**src/rtl/dma_pkg.sv**
```systemverilog
// Shared definitions for the DMA dispatcher: register map, identity constant,
// CONTROL bit positions, issue-FSM states and the command/queue-status types.
package dma_pkg;

    localparam int MMIO64_DATA_WIDTH = 64;
    localparam int DMA_ADDR_WIDTH    = 64;
    localparam int XFER_LENGTH_WIDTH = 40;

    // Identity word reported in ID[63:8]
    localparam logic [55:0] DISP_ID = 56'hD1_5BA7_C400_0001;

    // Register byte offsets
    localparam int DISP_REG_ID             = 'h00;
    localparam int DISP_REG_STATUS         = 'h08;
    localparam int DISP_REG_CONTROL        = 'h10;
    localparam int DISP_REG_SRC            = 'h18;
    localparam int DISP_REG_DST            = 'h20;
    localparam int DISP_REG_LEN            = 'h28;
    localparam int DISP_REG_MAGIC_ADDR     = 'h30;
    localparam int DISP_REG_DATABUF_STATUS = 'h38;
    localparam int DISP_REG_CNTRL_STS      = 'h40;
    localparam int DISP_REG_CMD_ISSUED     = 'h48;
    localparam int DISP_REG_DBG_RDVALID    = 'h50;
    localparam int DISP_REG_DBG_BURST      = 'h58;
    localparam int DISP_REG_DBG_DST_WRITE  = 'h60;
    localparam int DISP_REG_DBG_MAGIC      = 'h68;

    // CONTROL register bit positions
    localparam int CTRL_SOFT_RST_BIT = 0;
    localparam int CTRL_IRQ_CLR_BIT  = 1;

    typedef enum logic [1:0] {
        IDLE       = 2'd0,
        WAIT_SPACE = 2'd1,
        ISSUE      = 2'd2
    } disp_fsm_e;

    typedef struct packed {
        logic       full;
        logic       empty;
        logic [7:0] used_slots;
    } cmdq_status_t;

    typedef struct packed {
        logic [DMA_ADDR_WIDTH-1:0]    src_addr;
        logic [DMA_ADDR_WIDTH-1:0]    dst_addr;
        logic [XFER_LENGTH_WIDTH-1:0] xfer_length;
    } dma_cmd_t;

    // Replace only the byte lanes selected by the byte enables
    function automatic logic [63:0] be_merge(input logic [63:0] old_val,
                                             input logic [63:0] new_val,
                                             input logic [7:0]  be);
        logic [63:0] r;
        r = old_val;
        for (int i = 0; i < 8; i++) begin
            if (be[i]) r[i*8 +: 8] = new_val[i*8 +: 8];
        end
        return r;
    endfunction

endpackage

```
**src/rtl/dma_ctrl_intf.sv**
```systemverilog
// Link between a dispatcher (disp modport) and its DMA controller (ctrl modport).
interface dma_ctrl_intf;
    import dma_pkg::*;

    dma_cmd_t     cmd;
    logic         new_cmd;
    logic         sclr;
    logic         clear_irq;
    logic [63:0]  host_mem_magicnumber_addr;

    cmdq_status_t cmdq_status;
    logic         busy_rd;
    logic         busy_wr;
    logic         irq;
    logic [31:0]  databuf_status;
    logic [31:0]  cntrl_sts;
    logic [63:0]  src_readdatavalid_counter;
    logic [63:0]  src_burst_cnt_counter;
    logic [63:0]  dst_write_counter;
    logic [31:0]  magic_number_counter;

    modport disp (
        output cmd, new_cmd, sclr, clear_irq, host_mem_magicnumber_addr,
        input  cmdq_status, busy_rd, busy_wr, irq, databuf_status, cntrl_sts,
               src_readdatavalid_counter, src_burst_cnt_counter,
               dst_write_counter, magic_number_counter
    );

    modport ctrl (
        input  cmd, new_cmd, sclr, clear_irq, host_mem_magicnumber_addr,
        output cmdq_status, busy_rd, busy_wr, irq, databuf_status, cntrl_sts,
               src_readdatavalid_counter, src_burst_cnt_counter,
               dst_write_counter, magic_number_counter
    );

endinterface

```
**src/rtl/dma_dispatcher_issue_fsm.sv**
```systemverilog
// Command issue engine: latches a command on launch, waits for queue space,
// emits a single-cycle new_cmd and counts issued commands.
module dma_dispatcher_issue_fsm
    import dma_pkg::*;
(
    input  logic                         clk,
    input  logic                         reset_n,
    input  logic                         soft_rst_i,
    input  logic                         launch_i,
    input  logic [DMA_ADDR_WIDTH-1:0]    src_i,
    input  logic [DMA_ADDR_WIDTH-1:0]    dst_i,
    input  logic [XFER_LENGTH_WIDTH-1:0] len_i,
    input  logic                         cmdq_full_i,
    output dma_cmd_t                     cmd_o,
    output logic                         new_cmd_o,
    output disp_fsm_e                    state_o,
    output logic [63:0]                  cmd_issued_o
);

    disp_fsm_e   state_q, state_d;
    logic        full_q;
    dma_cmd_t    cmd_q;
    logic [63:0] issued_q;

    // State register plus registered copy of the queue-full flag
    always_ff @(posedge clk) begin
        if (!reset_n) begin
            state_q <= IDLE;
            full_q  <= 1'b0;
        end else begin
            state_q <= state_d;
            full_q  <= cmdq_full_i;
        end
    end

    // Next-state logic; soft reset abandons any pending command
    always_comb begin
        state_d = state_q;
        if (soft_rst_i) begin
            state_d = IDLE;
        end else begin
            case (state_q)
                IDLE:       if (launch_i) state_d = WAIT_SPACE;
                WAIT_SPACE: if (!full_q)  state_d = ISSUE;
                ISSUE:      state_d = IDLE;
                default:    state_d = IDLE;
            endcase
        end
    end

    // Output logic: a soft reset in the ISSUE cycle suppresses the pulse
    always_comb begin
        new_cmd_o = (state_q == ISSUE) && !soft_rst_i;
    end

    // Command latch and issued-command counter (wraps naturally at 2^64)
    always_ff @(posedge clk) begin
        if (!reset_n) begin
            cmd_q    <= '0;
            issued_q <= '0;
        end else begin
            if (launch_i && state_q == IDLE) cmd_q <= '{src_i, dst_i, len_i};
            if (soft_rst_i)     issued_q <= '0;
            else if (new_cmd_o) issued_q <= issued_q + 64'd1;
        end
    end

    assign cmd_o        = cmd_q;
    assign state_o      = state_q;
    assign cmd_issued_o = issued_q;

endmodule

```
**src/rtl/dma_dispatcher_csr.sv**
```systemverilog
// 64-bit MMIO register block driving one DMA controller's command interface.
// Optional debug-counter readback at 0x50-0x68 is built when
// DMA_DISPATCHER_DEBUG_COUNTERS_EN is defined.
module dma_dispatcher_csr
    import dma_pkg::*;
#(
    parameter int    MMIO_ADDR_WIDTH = 7,
    parameter int    SCLR_CYCLES     = 16,
    parameter string DMA_DIR         = "NULL"
) (
    input  logic                       clk,
    input  logic                       reset_n,
    input  logic [MMIO_ADDR_WIDTH-1:0] mmio_address,
    input  logic                       mmio_write,
    input  logic [63:0]                mmio_writedata,
    input  logic [7:0]                 mmio_byteenable,
    input  logic                       mmio_read,
    output logic [63:0]                mmio_readdata,
    output logic                       mmio_readdatavalid,
    output logic                       mmio_waitrequest,
    dma_ctrl_intf.disp                 ctrl
);

    localparam logic [1:0] DIR_CODE = (DMA_DIR == "H2F") ? 2'd1 :
                                      (DMA_DIR == "F2H") ? 2'd2 : 2'd0;
    localparam int SCLR_CNT_W = $clog2(SCLR_CYCLES + 1);

    int          reg_off;
    logic        unused_addr_lsb;
    logic        sel_src, sel_dst, sel_len, sel_magic, sel_ctrl;
    logic        fsm_busy;
    logic        wr_src, wr_dst, wr_len, wr_magic;
    logic        soft_rst, irq_clr;
    logic [63:0] src_q, src_d, dst_q, dst_d, len_q, len_d, magic_q, magic_d;
    logic [63:0] rdata_q, rdata_d;
    logic        rvalid_q;
    logic        clear_irq_q;
    logic [SCLR_CNT_W-1:0] sclr_cnt_q, sclr_cnt_d;
    disp_fsm_e   fsm_state;
    dma_cmd_t    cmd;
    logic        new_cmd;
    logic [63:0] cmd_issued;

    // Word-aligned decode; the low three address bits never select anything
    assign reg_off         = int'({mmio_address[MMIO_ADDR_WIDTH-1:3], 3'b000});
    assign unused_addr_lsb = ^mmio_address[2:0];

    assign sel_src   = (reg_off == DISP_REG_SRC);
    assign sel_dst   = (reg_off == DISP_REG_DST);
    assign sel_len   = (reg_off == DISP_REG_LEN);
    assign sel_magic = (reg_off == DISP_REG_MAGIC_ADDR);
    assign sel_ctrl  = (reg_off == DISP_REG_CONTROL);

    // Only command-forming registers are held off while a launch is in flight
    assign fsm_busy         = (fsm_state != IDLE);
    assign mmio_waitrequest = mmio_write && (sel_src || sel_dst || sel_len) && fsm_busy;

    assign wr_src   = mmio_write && sel_src && !fsm_busy;
    assign wr_dst   = mmio_write && sel_dst && !fsm_busy;
    assign wr_len   = mmio_write && sel_len && !fsm_busy;
    assign wr_magic = mmio_write && sel_magic;
    assign soft_rst = mmio_write && sel_ctrl && mmio_byteenable[0] &&
                      mmio_writedata[CTRL_SOFT_RST_BIT];
    assign irq_clr  = mmio_write && sel_ctrl && mmio_byteenable[0] &&
                      mmio_writedata[CTRL_IRQ_CLR_BIT];

    // Byte-enable merge for the read/write registers
    always_comb begin
        src_d   = src_q;
        dst_d   = dst_q;
        len_d   = len_q;
        magic_d = magic_q;
        if (wr_src)   src_d   = be_merge(src_q,   mmio_writedata, mmio_byteenable);
        if (wr_dst)   dst_d   = be_merge(dst_q,   mmio_writedata, mmio_byteenable);
        if (wr_len)   len_d   = be_merge(len_q,   mmio_writedata, mmio_byteenable);
        if (wr_magic) magic_d = be_merge(magic_q, mmio_writedata, mmio_byteenable);
    end

    // Register storage; soft reset deliberately leaves these untouched
    always_ff @(posedge clk) begin
        if (!reset_n) begin
            src_q   <= '0;
            dst_q   <= '0;
            len_q   <= '0;
            magic_q <= '0;
        end else begin
            src_q   <= src_d;
            dst_q   <= dst_d;
            len_q   <= len_d;
            magic_q <= magic_d;
        end
    end

    // sclr stretch counter: reloaded by reset or soft reset, counts down to zero
    always_comb begin
        sclr_cnt_d = sclr_cnt_q;
        if (soft_rst)                sclr_cnt_d = SCLR_CNT_W'(SCLR_CYCLES);
        else if (sclr_cnt_q != '0)   sclr_cnt_d = sclr_cnt_q - SCLR_CNT_W'(1);
    end

    // sclr counter and irq-clear pulse registers
    always_ff @(posedge clk) begin
        if (!reset_n) begin
            sclr_cnt_q  <= SCLR_CNT_W'(SCLR_CYCLES);
            clear_irq_q <= 1'b0;
        end else begin
            sclr_cnt_q  <= sclr_cnt_d;
            clear_irq_q <= irq_clr;
        end
    end

    dma_dispatcher_issue_fsm u_issue_fsm (
        .clk          (clk),
        .reset_n      (reset_n),
        .soft_rst_i   (soft_rst),
        .launch_i     (wr_len),
        .src_i        (src_q),
        .dst_i        (dst_q),
        .len_i        (len_d[XFER_LENGTH_WIDTH-1:0]),
        .cmdq_full_i  (ctrl.cmdq_status.full),
        .cmd_o        (cmd),
        .new_cmd_o    (new_cmd),
        .state_o      (fsm_state),
        .cmd_issued_o (cmd_issued)
    );

`ifdef DMA_DISPATCHER_DEBUG_COUNTERS_EN
    logic [63:0] dbg_rdvalid_q, dbg_burst_q, dbg_dst_write_q;
    logic [31:0] dbg_magic_q;

    // Retime controller debug counters before they reach the read mux
    always_ff @(posedge clk) begin
        if (!reset_n) begin
            dbg_rdvalid_q   <= '0;
            dbg_burst_q     <= '0;
            dbg_dst_write_q <= '0;
            dbg_magic_q     <= '0;
        end else begin
            dbg_rdvalid_q   <= ctrl.src_readdatavalid_counter;
            dbg_burst_q     <= ctrl.src_burst_cnt_counter;
            dbg_dst_write_q <= ctrl.dst_write_counter;
            dbg_magic_q     <= ctrl.magic_number_counter;
        end
    end
`else
    logic unused_dbg;
    assign unused_dbg = ^{ctrl.src_readdatavalid_counter, ctrl.src_burst_cnt_counter,
                          ctrl.dst_write_counter, ctrl.magic_number_counter};
`endif

    // Read mux; unmapped and write-only offsets return zero
    always_comb begin
        rdata_d = '0;
        case (reg_off)
            DISP_REG_ID:             rdata_d = {DISP_ID, 6'd0, DIR_CODE};
            DISP_REG_STATUS:         rdata_d = {49'd0, ctrl.irq, ctrl.busy_wr, ctrl.busy_rd,
                                                fsm_state, ctrl.cmdq_status};
            DISP_REG_SRC:            rdata_d = src_q;
            DISP_REG_DST:            rdata_d = dst_q;
            DISP_REG_LEN:            rdata_d = len_q;
            DISP_REG_MAGIC_ADDR:     rdata_d = magic_q;
            DISP_REG_DATABUF_STATUS: rdata_d = {32'd0, ctrl.databuf_status};
            DISP_REG_CNTRL_STS:      rdata_d = {32'd0, ctrl.cntrl_sts};
            DISP_REG_CMD_ISSUED:     rdata_d = cmd_issued;
`ifdef DMA_DISPATCHER_DEBUG_COUNTERS_EN
            DISP_REG_DBG_RDVALID:    rdata_d = dbg_rdvalid_q;
            DISP_REG_DBG_BURST:      rdata_d = dbg_burst_q;
            DISP_REG_DBG_DST_WRITE:  rdata_d = dbg_dst_write_q;
            DISP_REG_DBG_MAGIC:      rdata_d = {32'd0, dbg_magic_q};
`endif
            default:                 rdata_d = '0;
        endcase
    end

    // One-cycle read response; data holds between reads
    always_ff @(posedge clk) begin
        if (!reset_n) begin
            rdata_q  <= '0;
            rvalid_q <= 1'b0;
        end else begin
            rvalid_q <= mmio_read;
            if (mmio_read) rdata_q <= rdata_d;
        end
    end

    assign mmio_readdata      = rdata_q;
    assign mmio_readdatavalid = rvalid_q;

    assign ctrl.cmd                       = cmd;
    assign ctrl.new_cmd                   = new_cmd;
    assign ctrl.sclr                      = (sclr_cnt_q != '0) || !reset_n;
    assign ctrl.clear_irq                 = clear_irq_q;
    assign ctrl.host_mem_magicnumber_addr = magic_q;

endmodule

```
**src/flat_wrapper.sv**
```systemverilog
// flat-port wrapper written by rule: the top's interface ports become plain ports
module dma_dispatcher_csr_flat import dma_pkg::*;
#(
    parameter int    MMIO_ADDR_WIDTH = 7,
    parameter int    SCLR_CYCLES     = 16,
    parameter string DMA_DIR         = "    "
)
  (clk, reset_n, mmio_address, mmio_write, mmio_writedata, mmio_byteenable, mmio_read, mmio_readdata, mmio_readdatavalid, mmio_waitrequest, ctrl_cmd, ctrl_new_cmd, ctrl_sclr, ctrl_clear_irq, ctrl_host_mem_magicnumber_addr, ctrl_cmdq_status, ctrl_busy_rd, ctrl_busy_wr, ctrl_irq, ctrl_databuf_status, ctrl_cntrl_sts, ctrl_src_readdatavalid_counter, ctrl_src_burst_cnt_counter, ctrl_dst_write_counter, ctrl_magic_number_counter);
  dma_ctrl_intf ctrl_i ();
  input  logic clk;
  input  logic reset_n;
  input  logic [MMIO_ADDR_WIDTH-1:0] mmio_address;
  input  logic mmio_write;
  input  logic [63:0] mmio_writedata;
  input  logic [7:0] mmio_byteenable;
  input  logic mmio_read;
  output logic [63:0] mmio_readdata;
  output logic mmio_readdatavalid;
  output logic mmio_waitrequest;
  output wire logic [$bits(ctrl_i.cmd)-1:0] ctrl_cmd;
  output wire logic [$bits(ctrl_i.new_cmd)-1:0] ctrl_new_cmd;
  output wire logic [$bits(ctrl_i.sclr)-1:0] ctrl_sclr;
  output wire logic [$bits(ctrl_i.clear_irq)-1:0] ctrl_clear_irq;
  output wire logic [$bits(ctrl_i.host_mem_magicnumber_addr)-1:0] ctrl_host_mem_magicnumber_addr;
  input wire logic [$bits(ctrl_i.cmdq_status)-1:0] ctrl_cmdq_status;
  input wire logic [$bits(ctrl_i.busy_rd)-1:0] ctrl_busy_rd;
  input wire logic [$bits(ctrl_i.busy_wr)-1:0] ctrl_busy_wr;
  input wire logic [$bits(ctrl_i.irq)-1:0] ctrl_irq;
  input wire logic [$bits(ctrl_i.databuf_status)-1:0] ctrl_databuf_status;
  input wire logic [$bits(ctrl_i.cntrl_sts)-1:0] ctrl_cntrl_sts;
  input wire logic [$bits(ctrl_i.src_readdatavalid_counter)-1:0] ctrl_src_readdatavalid_counter;
  input wire logic [$bits(ctrl_i.src_burst_cnt_counter)-1:0] ctrl_src_burst_cnt_counter;
  input wire logic [$bits(ctrl_i.dst_write_counter)-1:0] ctrl_dst_write_counter;
  input wire logic [$bits(ctrl_i.magic_number_counter)-1:0] ctrl_magic_number_counter;
  assign ctrl_cmd = ctrl_i.cmd;
  assign ctrl_new_cmd = ctrl_i.new_cmd;
  assign ctrl_sclr = ctrl_i.sclr;
  assign ctrl_clear_irq = ctrl_i.clear_irq;
  assign ctrl_host_mem_magicnumber_addr = ctrl_i.host_mem_magicnumber_addr;
  assign ctrl_i.cmdq_status = ctrl_cmdq_status;
  assign ctrl_i.busy_rd = ctrl_busy_rd;
  assign ctrl_i.busy_wr = ctrl_busy_wr;
  assign ctrl_i.irq = ctrl_irq;
  assign ctrl_i.databuf_status = ctrl_databuf_status;
  assign ctrl_i.cntrl_sts = ctrl_cntrl_sts;
  assign ctrl_i.src_readdatavalid_counter = ctrl_src_readdatavalid_counter;
  assign ctrl_i.src_burst_cnt_counter = ctrl_src_burst_cnt_counter;
  assign ctrl_i.dst_write_counter = ctrl_dst_write_counter;
  assign ctrl_i.magic_number_counter = ctrl_magic_number_counter;
  dma_dispatcher_csr #(.MMIO_ADDR_WIDTH(MMIO_ADDR_WIDTH), .SCLR_CYCLES(SCLR_CYCLES), .DMA_DIR(DMA_DIR)) u_core (.clk(clk), .reset_n(reset_n), .mmio_address(mmio_address), .mmio_write(mmio_write), .mmio_writedata(mmio_writedata), .mmio_byteenable(mmio_byteenable), .mmio_read(mmio_read), .mmio_readdata(mmio_readdata), .mmio_readdatavalid(mmio_readdatavalid), .mmio_waitrequest(mmio_waitrequest), .ctrl(ctrl_i));
endmodule
```
**config.mk**
```make
export PLATFORM = asap7
export DESIGN_NAME = dma_dispatcher_csr_flat
export DESIGN_NICKNAME = d
export VERILOG_FILES = /design/src/rtl/dma_pkg.sv /design/src/rtl/dma_ctrl_intf.sv /design/src/rtl/dma_dispatcher_issue_fsm.sv /design/src/rtl/dma_dispatcher_csr.sv /design/src/flat_wrapper.sv
export SDC_FILE = /design/constraint.sdc
export NUM_CORES = 1
export LEC_CHECK = 0
export BUFFER_PORTS_ARGS = -buffer_cell BUFx2_ASAP7_75t_R
export CAP_MARGIN = 20
export CORE_UTILIZATION = 25
export CORNER = TC
export CTS_CLUSTER_SIZE = 16
export DETAILED_ROUTE_END_ITERATION = 8
export SYNTH_ARGS = -nofsm -noshare
export SYNTH_HDL_FRONTEND = slang
export SYNTH_SLANG_ARGS = --single-unit
```
**constraint.sdc**
```tcl
# times in ps, capacitances in fF
create_clock -name clk -period 547 [get_ports clk]
set_clock_uncertainty 15 [all_clocks]
set_input_delay 27.35 -clock clk [delete_from_list [all_inputs] [get_ports clk]]
set_output_delay 27.35 -clock clk [all_outputs]
set_load 2 [all_outputs]
```
; Word-level counts from Yosys, hierarchy flattened
; Index checks and enable logic that the tools add are counted.
[word_totals]
reg_bits = 562
in_bits = 384
out_inout_bits = 301
elab_cells = 122
[op_classes]
n_addsub = 2
eq_ne = 17
mux = 10
bitwise = 1
reduce_logical = 54
[ops]
columns = cell, count
row1 = $pmux W64 S9, 1
row2 = $add A64 B1 Y64 const B, 1
row3 = $reduce_and A2 Y1, 28
row4 = $mux W40, 1
row5 = $mux W8, 5
row6 = $logic_not A32 Y1, 1
row7 = $eq A4 B3 Y1 const B, 6
row8 = $eq A4 B4 Y1 const B, 5
row9 = $logic_and A1 B1 Y1, 15
row10 = $reduce_bool A5 Y1, 1
row11 = $sub A5 B1 Y5 const B, 1
row12 = $eq A4 B1 Y1 const B, 1
row13 = $eq A4 B2 Y1 const B, 1
row14 = $mux W2, 2
row15 = $ne A2 B2 Y1 const B, 2
row16 = $pmux W2 S2, 1
row17 = $logic_not A1 Y1, 3
row18 = $logic_or A1 B1 Y1, 3
row19 = $eq A2 B1 Y1 const B, 1
row20 = $eq A2 B2 Y1 const B, 1
row21 = $logic_not A2 Y1, 1
row22 = $reduce_bool A2 Y1, 1
row23 = $reduce_or A2 Y1, 1
row24 = $not A1 Y1, 1

; Logic depth before layout (Yosys ltp)
; Gate-level depths: netlist of the first run.
[logic_depth]
ltp_word = 6
mapped_depth = 10
ltp_nobuf = 6

; Modules after synthesis
; From an unflattened synthesis of the first run, not the netlist that was laid out.
[hier_totals]
hier_cells = 3109
hier_area_um2 = 395.060
[modules_own_cells]
columns = mod, instances, cells_per_inst, area_per_inst_um2, seq_area_each_um2
row1 = dma_dispatcher_csr, 1, 1895, 241.736, 95.353
row2 = dma_dispatcher_issue_fsm, 1, 1214, 153.323, 68.526

; Worst setup path before layout of the first run
; OpenSTA, ideal clock, no wires.
[synth_path]
kind = flip-flop to flip-flop
start = register u_core.u_issue_fsm.issued_q[4], in the netlist u_core.u_issue_fsm.cmd_issued_o[4]
end = register u_core.u_issue_fsm.issued_q[60], in the netlist u_core.u_issue_fsm.cmd_issued_o[60]
arrival_ps = 339.0
path_slack_ps = 177.9
path_stages_with_launch = 8
n_path_buf = 1
period_less_slack_ps = 369.1
cell_sequence = DFFHQNx1 OR5x1 OR4x1 OR4x1 BUFx3 OR4x1 XOR2x2 AND2x4
[synth_via]
elab_chain_cells = 1
[synth_rtl]
columns = item, line_no
row1 = start: declaration, dma_dispatcher_issue_fsm.sv:23  ; logic [63:0] issued_q;
row2 = start signal: assignment, dma_dispatcher_issue_fsm.sv:64  ; else if (new_cmd_o) issued_q <= issued_q + 64'd1;
row3 = $add A64 B1 Y64, dma_dispatcher_issue_fsm.sv:64
; Every way passes these cells.
; A chain may end at the register's enable or synchronous reset.

; Worst setup path in the final report of the first run
[layout_path]
start = register u_core.u_issue_fsm.state_q[0], in the netlist u_core.u_issue_fsm.state_o[0]
end = register u_core.u_issue_fsm.issued_q[55], in the netlist u_core.u_issue_fsm.cmd_issued_o[55]
[layout_via]
elab_chain_cells = 2
[layout_rtl]
columns = item, line_no
row1 = start: declaration, dma_dispatcher_issue_fsm.sv:20  ; disp_fsm_e state_q, state_d;
row2 = start signal: assignment, dma_dispatcher_issue_fsm.sv:31  ; state_q <= state_d;
row3 = $eq A2 B2 Y1, dma_dispatcher_issue_fsm.sv:53  ; new_cmd_o = (state_q == ISSUE) && !soft_rst_i;
row4 = $logic_and A1 B1 Y1, dma_dispatcher_issue_fsm.sv:53
; Every way passes these cells.

==> results.py, run 1 <==
metrics = {
    "floorplanning": {
        "die_area_um2": 1639,
        "coreArea_um2": 1474,
        "die_w_um": 40.49,
        "initial_utilization_pct": 25.12,
        "placementRows": 142,
        "ios": 685,
        "die_h_um": 40.49,
    },
    "timing": {
        "period_needed_ps": 438.5,
        "setup_viol": 0,
        "setup_tns_ps": 0,
        "slew_headroom_pct": 12.63,
        "tightest_slew_ps": 279.6,
        "fmax_ghz": 2.280,
        "period_share_pct": 80.17,
        "maxSlewViolCount": 0,
        "rsz0062_at_grt": "no",
        "hold_violations": 0,
    },
    "cells_and_area": {
        "drive_gt1_share_pct": 47.44,
        "area.sequential_um2": 163.9,
        "antenna_cells": 0,
        "final_nets": 3897,
        "multi_input_area_um2": 172.7,
        "area_delta_synth_final_pct": 21.43,
        "nFillCells": 6709,
        "stdcell_count": 3876,
    },
    "place": {
        "io_buffers": 457,
        "place_congestion": 0.5680,
        "placed_cells": 3361,
        "hpwl_mm": 8.869,
    },
    "critical_path": {
        "worst-setup-path-type": "flop to flop",
        "cp.required_ps": 613,
        "end_kind": "flop",
        "crit_arrival_ps": 505,
        "r2r_cells": 6,
        "crit_path_start_kind": "flop",
        "worst-path-max-fanout": 15,
    },
    "global_routing": {
        "grt_max_degree": 168,
        "grt_pass1_wl_mm": 17.71,
        "overflow": 0,
        "grt_use_total_pct": 8.857,
        "grt_pass1_vias": 26638,
    },
    "clock_network": {
        "clockBufferDepth": 3,
        "htree_num_levels": 2,
        "cts_buffers": 41,
        "cts_tree": "done",
        "clk_latency_ps": 103,
        "clock_sinks": 562,
        "cts-root-buf": "BUFx8",
        "cts.reportedPaths.clkPinSlew_ps": 14,
    },
    "synth": {
        "yosysMostFrequentCell": "DFFHQNx1",
        "yosys_register_bits": 562,
        "syn_nets": 3124,
        "ys_seq_area_share_pct": 44.26,
        "synth_top_area_share_pct": 44.26,
        "synth_comb_area_leader": "compound AO/OA/AOI/OAI gates",
        "yosys_warnings": 1,
        "synth_fa_ha_area_share_pct": 0,
        "synth.top_cells.by_area": "DFFHQNx1, OA211x2, NAND2x1",
        "synthTopCellsByCount": "DFFHQNx1, OA211x2, INVx1, NAND2x1, BUFx2",
        "netlist_instances": 2740,
        "synth_area_um2": 370.3,
        "ys.flop_type": "DFFHQNx1",
        "async_flop_share_pct": 0,
        "synth_compound_area_share_pct": 27.99,
        "yosys.cell_types.count": 33,
        "synth-simple-area-share_pct": 16.60,
        "synth_xor_area_share_pct": 2.036,
        "synth_area_per_cell_um2": 0.1351,
        "synth_top_area_cell": "DFFHQNx1",
    },
    "drt": {
        "m3_length_mm": 5.853,
        "route.detailed.wl_per_inst_um": 3.264,
        "via_count": 30658,
        "drtIter0Drc": 788,
        "wl_mm": 12.65,
        "highest_layer": "M5",
        "routed-wl-m4_mm": 1.304,
        "wl_m2_mm": 5.008,
        "drc": 0,
        "ant_nets": 0,
        "viasPerCell": 7.910,
        "dr.pass1.iters": 4,
    },
    "run": {
        "max-cap-violations": 0,
    },
    "power": {
        "p_int_mw": 1.917,
        "switchingPower_mw": 0.6114,
        "power_frac_comb_pct": 10.6,
        "seqPwrFrac_pct": 50.5,
        "clockPowerShare_pct": 38.9,
        "switching_share_pct": 24.18,
        "p_per_area_nw_per_um2": 5624,
        "peakVddDrop_v": 0.002510,
        "power_leakage_nw": 438.8,
    },
    "hold_path": {
        "holdPathStages": 4,
        "hold_path.class": "input pin to flop",
    },
    "status": {
        "status": "completed",
    },
}
==> routing by layer <==
| metal | global-route usage [%] | vias up |
|---|---|---|
| M1 | - | 11171 |
| M2 | 20.96 | 17052 |
| M3 | 17.23 | 2068 |
| M4 | 2.789 | 367 |
| M5 | 2.273 | 0 |
| M6 | 0 | 0 |
| M7 | 0 | - |
==> power by group through the flow <==
stage | Combinational [mW] | Clock (mW) | Sequential (mW)
2_1_floorplan | 0.144 | 0 | 1.31
3_3_place_gp | 0.214 | 0 | 1.31
3_5_place_dp | 0.215 | 0 | 1.31
4_1_cts | 0.266 | 0.992 | 1.28
5_1_grt | 0.280 | 1.03 | 1.28
6_report | 0.268 | 0.984 | 1.28
==> cell type report <==
| class | instances | area share, % |
|---|---|---|
| clock buffer | 48 | 3.045 |
| clock inverter | 2 | 0.04864 |
| inverter | 370 | 3.609 |
| multi-input combinational | 1575 | 38.40 |
| sequential | 562 | 36.44 |
| tap | 356 | 2.309 |
| timing repair buffer | 963 | 16.14 |
==> sequential cells by signal (all words and copies together) (netlist names) <==
name,cells
u_core.ctrl.host_mem_magicnumber_addr,64
u_core.len_q,64
u_core.u_issue_fsm.cmd_o,168
u_core.src_q,64
u_core.mmio_readdatavalid,1
u_core.ctrl.clear_irq,1
u_core.u_issue_fsm.cmd_issued_o,64
u_core.u_issue_fsm.full_q,1
u_core.sclr_cnt_q,5
u_core.mmio_readdata,64
u_core.u_issue_fsm.state_o,2
u_core.dst_q,64
==> cells in the final DEF, fill, tap and decap left out, types with 15 or more instances in the layout <==
master,Yosys,routed
BUFx2,204,919
DFFHQNx1,562,562
OA211x2,491,491
INVx1,368,367
NAND2x1,366,366
AO21x1,111,111
OR4x1,84,84
OAI22x1,63,63
OR3x1,62,62
AND2x2,49,49
AND3x1,44,44
AOI211x1,40,40
OAI21x1,39,39
XOR2x2,38,38
BUFx16f,0,38
AO22x1,30,30
OR5x1,28,28
BUFx3,27,27
OA22x2,18,18
NOR2x1,17,17
OA222x2,15,15
AO221x1,15,15
==> cells by family (layout without fill, tap and decap cells) <==
kind of cell,count (synthesis),count (layout)
flip-flops,562,562
buffers and inverters,603,1383
AO/OA/AOI/OAI,852,852
AND/OR/NAND/NOR,676,676
XOR/XNOR,47,47
==> worst paths after layout <==
path | from | to | slack [ps]
max | u_core.u_issue_fsm.state_o[0]$_SDFFE_PP0P_ | u_core.u_issue_fsm.cmd_issued_o[55]$_SDFFE_PP0P_ | 108
min | mmio_byteenable[1] | u_core.u_issue_fsm.cmd_o[15]$_SDFFE_PN0P_ | 8
max reg2reg | u_core.u_issue_fsm.state_o[0]$_SDFFE_PP0P_ | u_core.u_issue_fsm.cmd_issued_o[55]$_SDFFE_PP0P_ | 108
min reg2reg | u_core.sclr_cnt_q[4]$_SDFFE_PP1P_ | u_core.sclr_cnt_q[4]$_SDFFE_PP1P_ | 39
==> repair_timing <==
item	CTS	global route
endpoints found under the hold margin	346	1
hold buffers	462	1
setup buffers	0	0
gates resized for setup	0	0
==> worst max-delay path: stages, from the launching register on <==
cell	delay, ps
DFFHQNx1	75
INVx2	21
OR5x1	79
OR5x1	104
OR5x1	63
XOR2x2	36
AND2x2	19
==> metrics by stage <==
step                      instance area [um^2]  setup WS (ps)  hold slack [ps]  power [mW]  util, %
final                                    449.7          108.5            7.829       2.529    30.50
after global routing                     449.7          97.24            1.020       2.585    30.50
after CTS                                448.7          110.6          0.09838       2.536    30.44
after detailed placement                 401.1          113.8            39.20       1.528    27.21
after global placement                   401.1          117.1            38.56       1.527    27.21
after floorplan                          370.3          177.9            19.38       1.455        -
No activity file was read; power rests on OpenSTA's default activity.
==> inputs of run 2 (changes only) <==
==> constraint.sdc (replaced) <==
# times in ps, capacitances in fF
create_clock -name clk -period 460 [get_ports clk]
set_clock_uncertainty 15 [all_clocks]
set_input_delay 23 -clock clk [delete_from_list [all_inputs] [get_ports clk]]
set_output_delay 23 -clock clk [all_outputs]
set_load 2 [all_outputs]
==> run 2 against run 1 <==
Maximum frequency increased by 6.3%. Cell count rose by 1.2%. Largest power group unchanged. Die area stayed put. Count of clock-buffer cells in the layout is 3 higher. Final area increased by 0.73%. Via count is 0.43% higher. Critical endpoint unchanged. Worst hold slack improved by 1.7 ps. Setup slack got worse by 61 ps. Register-to-register slack worse by 61 ps. Sequential power rose by 19%.
==> results.py, run 2 (synthesis gave the netlist of run 1 again) <==
metrics = {
    "status": {
        "status": "completed",
    },
    "power": {
        "power_leakage_nw": 444.4,
        "p_per_area_nw_per_um2": 6651,
        "peakVddDrop_v": 0.002853,
    },
    "timing": {
        "period_share_pct": 89.69,
        "slew_headroom_pct": 1.904,
        "fmax_ghz": 2.424,
        "maxSlewViolCount": 0,
        "tightest_slew_ps": 313.9,
        "period_needed_ps": 412.6,
        "hold_violations": 0,
        "rsz0062_at_grt": "no",
        "setup_tns_ps": 0,
        "setup_viol": 0,
        "hold_slack_ps": 9.524,
    },
    "critical_path": {
        "crit_arrival_ps": 477,
        "cp-startpoint": "u_core.u_issue_fsm.cmd_issued_o[13]$_SDFFE_PP0P_",
        "reg2reg_slack_ps": 47,
        "crit_path_start_kind": "flop",
        "cp-endpoint": "u_core.u_issue_fsm.cmd_issued_o[55]$_SDFFE_PP0P_",
        "crit_top_cell": "OR5x1",
        "worst-setup-path-type": "flop to flop",
        "cp.required_ps": 524,
        "r2r_cells": 6,
        "end_kind": "flop",
        "max_stage_delay_ps": 91,
        "worstReg2RegStart": "u_core.u_issue_fsm.cmd_issued_o[13]$_SDFFE_PP0P_",
        "crit_slowest_cell": "OR5x1",
        "r2r_end": "u_core.u_issue_fsm.cmd_issued_o[55]$_SDFFE_PP0P_",
        "worst-path-max-fanout": 12,
        "path_cells": "OR3x1 > OR4x1 > OR5x1 > OR5x1 > XOR2x2 > AND2x2",
    },
    "clock_network": {
        "cts_setup_buffers": 0,
        "cts.reportedPaths.clkPinSlew_ps": 15,
        "clockBufferDepth": 3,
        "cts-root-buf": "BUFx8",
        "postCtsHoldBufs": 491,
        "post_cts_resized": 0,
        "cts_tree": "done",
        "clock_sinks": 562,
        "clk_latency_ps": 100,
        "cts_buffers": 41,
        "htree_num_levels": 2,
    },
    "floorplanning": {
        "initial_utilization_pct": 25.12,
        "die_area_um2": 1639,
        "coreArea_um2": 1474,
        "die_h_um": 40.49,
        "ios": 685,
        "die_w_um": 40.49,
        "placementRows": 142,
    },
    "global_routing": {
        "overflow": 0,
        "grt_pass1_wl_mm": 17.73,
        "grt_use_total_pct": 8.841,
        "grt_max_degree": 104,
        "grt_pass1_vias": 26973,
    },
    "run": {
        "max-cap-violations": 0,
    },
    "cells_and_area": {
        "layout_commonest_cell": "BUFx2",
        "antenna_cells": 0,
        "area_delta_synth_final_pct": 22.32,
        "largest_reg_flops": 168,
        "stdcell_count": 3924,
        "final_cell_mix": "BUFx2, DFFHQNx1, OA211x2",
        "nFillCells": 6686,
        "final_nets": 3943,
        "drive_gt1_share_pct": 48.15,
    },
    "drt": {
        "viasPerCell": 7.846,
        "ant_nets": 0,
        "drtIter0Drc": 814,
        "wl_mm": 12.59,
        "route.detailed.wl_per_inst_um": 3.207,
        "drc": 0,
        "dr.pass1.iters": 4,
        "via_count": 30789,
    },
    "place": {
        "hpwl_mm": 8.944,
        "place_congestion": 0.5656,
        "placed_cells": 3381,
        "io_buffers": 457,
    },
    "hold_path": {
        "hold_path.class": "input pin to flop",
    },
}
run 2: area by class of cell:
class                      instances  area, um^2  share of cell area, %
clock buffer                      51       13.95                  3.081
clock inverter                     1      0.1458                0.03219
inverter                         370       16.23                  3.583
sequential                       562       163.9                  36.18
tap                              356       10.38                  2.292
multi-input combinational       1575       172.7                  38.13
timing repair buffer            1009       75.67                  16.71
run 2: how the worst min path moves through the flow:
| stage | startpoint | end | cells after the start |
|---|---|---|---|
| floorplan | ctrl_cmdq_status[9] | u_core.u_issue_fsm.full_q$_SDFF_PN0_ | 1 |
| global route | ctrl_databuf_status[25] | u_core.mmio_readdata[25]$_SDFFE_PN0P_ | 5 |
| global placement | u_core.sclr_cnt_q[4]$_SDFFE_PP1P_ | u_core.sclr_cnt_q[4]$_SDFFE_PP1P_ | 1 |
| finish | ctrl_databuf_status[25] | u_core.mmio_readdata[25]$_SDFFE_PN0P_ | 5 |
| detailed placement | ctrl_cmdq_status[9] | u_core.u_issue_fsm.full_q$_SDFF_PN0_ | 2 |
| CTS | mmio_writedata[30] | u_core.len_q[30]$_SDFF_PN0_ | 6 |
run 2: metrics by stage:
stage          util [%]  power, mW  setup slack [ps]  instance area [um^2]
6_report          30.73      3.012             47.44                 452.9
3_3_place_gp      27.34      1.817             56.03                 403.1
4_1_cts           30.73      3.029             54.00                 452.9
2_1_floorplan         -      1.730             90.95                 370.3
5_1_grt           30.73      3.082             45.17                 452.9
3_5_place_dp      27.34      1.818             57.22                 403.1
run 2: where the power goes:
group / internal, mW / leakage, nW / switching (mW)
clock network: 0.634 / 21.9 / 0.540
registers: 1.50 / 124 / 0.0186
logic: 0.154 / 299 / 0.165
total: 2.29 / 444 / 0.724
run 2: critical path: cells and delay by family (launching register included):
kind | cells | cell delay, ps
flip-flops | 1 | 72
XOR/XNOR | 1 | 35
AND/OR/NAND/NOR | 5 | 266
run 2: per-layer routing:
| layer | vias to the layer above | global-route usage [%] | routed length (um) |
|---|---|---|---|
| M6 | 2 | 0.04121 | 6 |
| M2 | 17179 | 21.12 | 5092 |
| M1 | 11265 | - | - |
| M4 | 336 | 2.662 | 1199 |
| M3 | 2001 | 17.44 | 5897 |
| M7 | - | 0 | 0 |
| M5 | 6 | 1.847 | 390 |
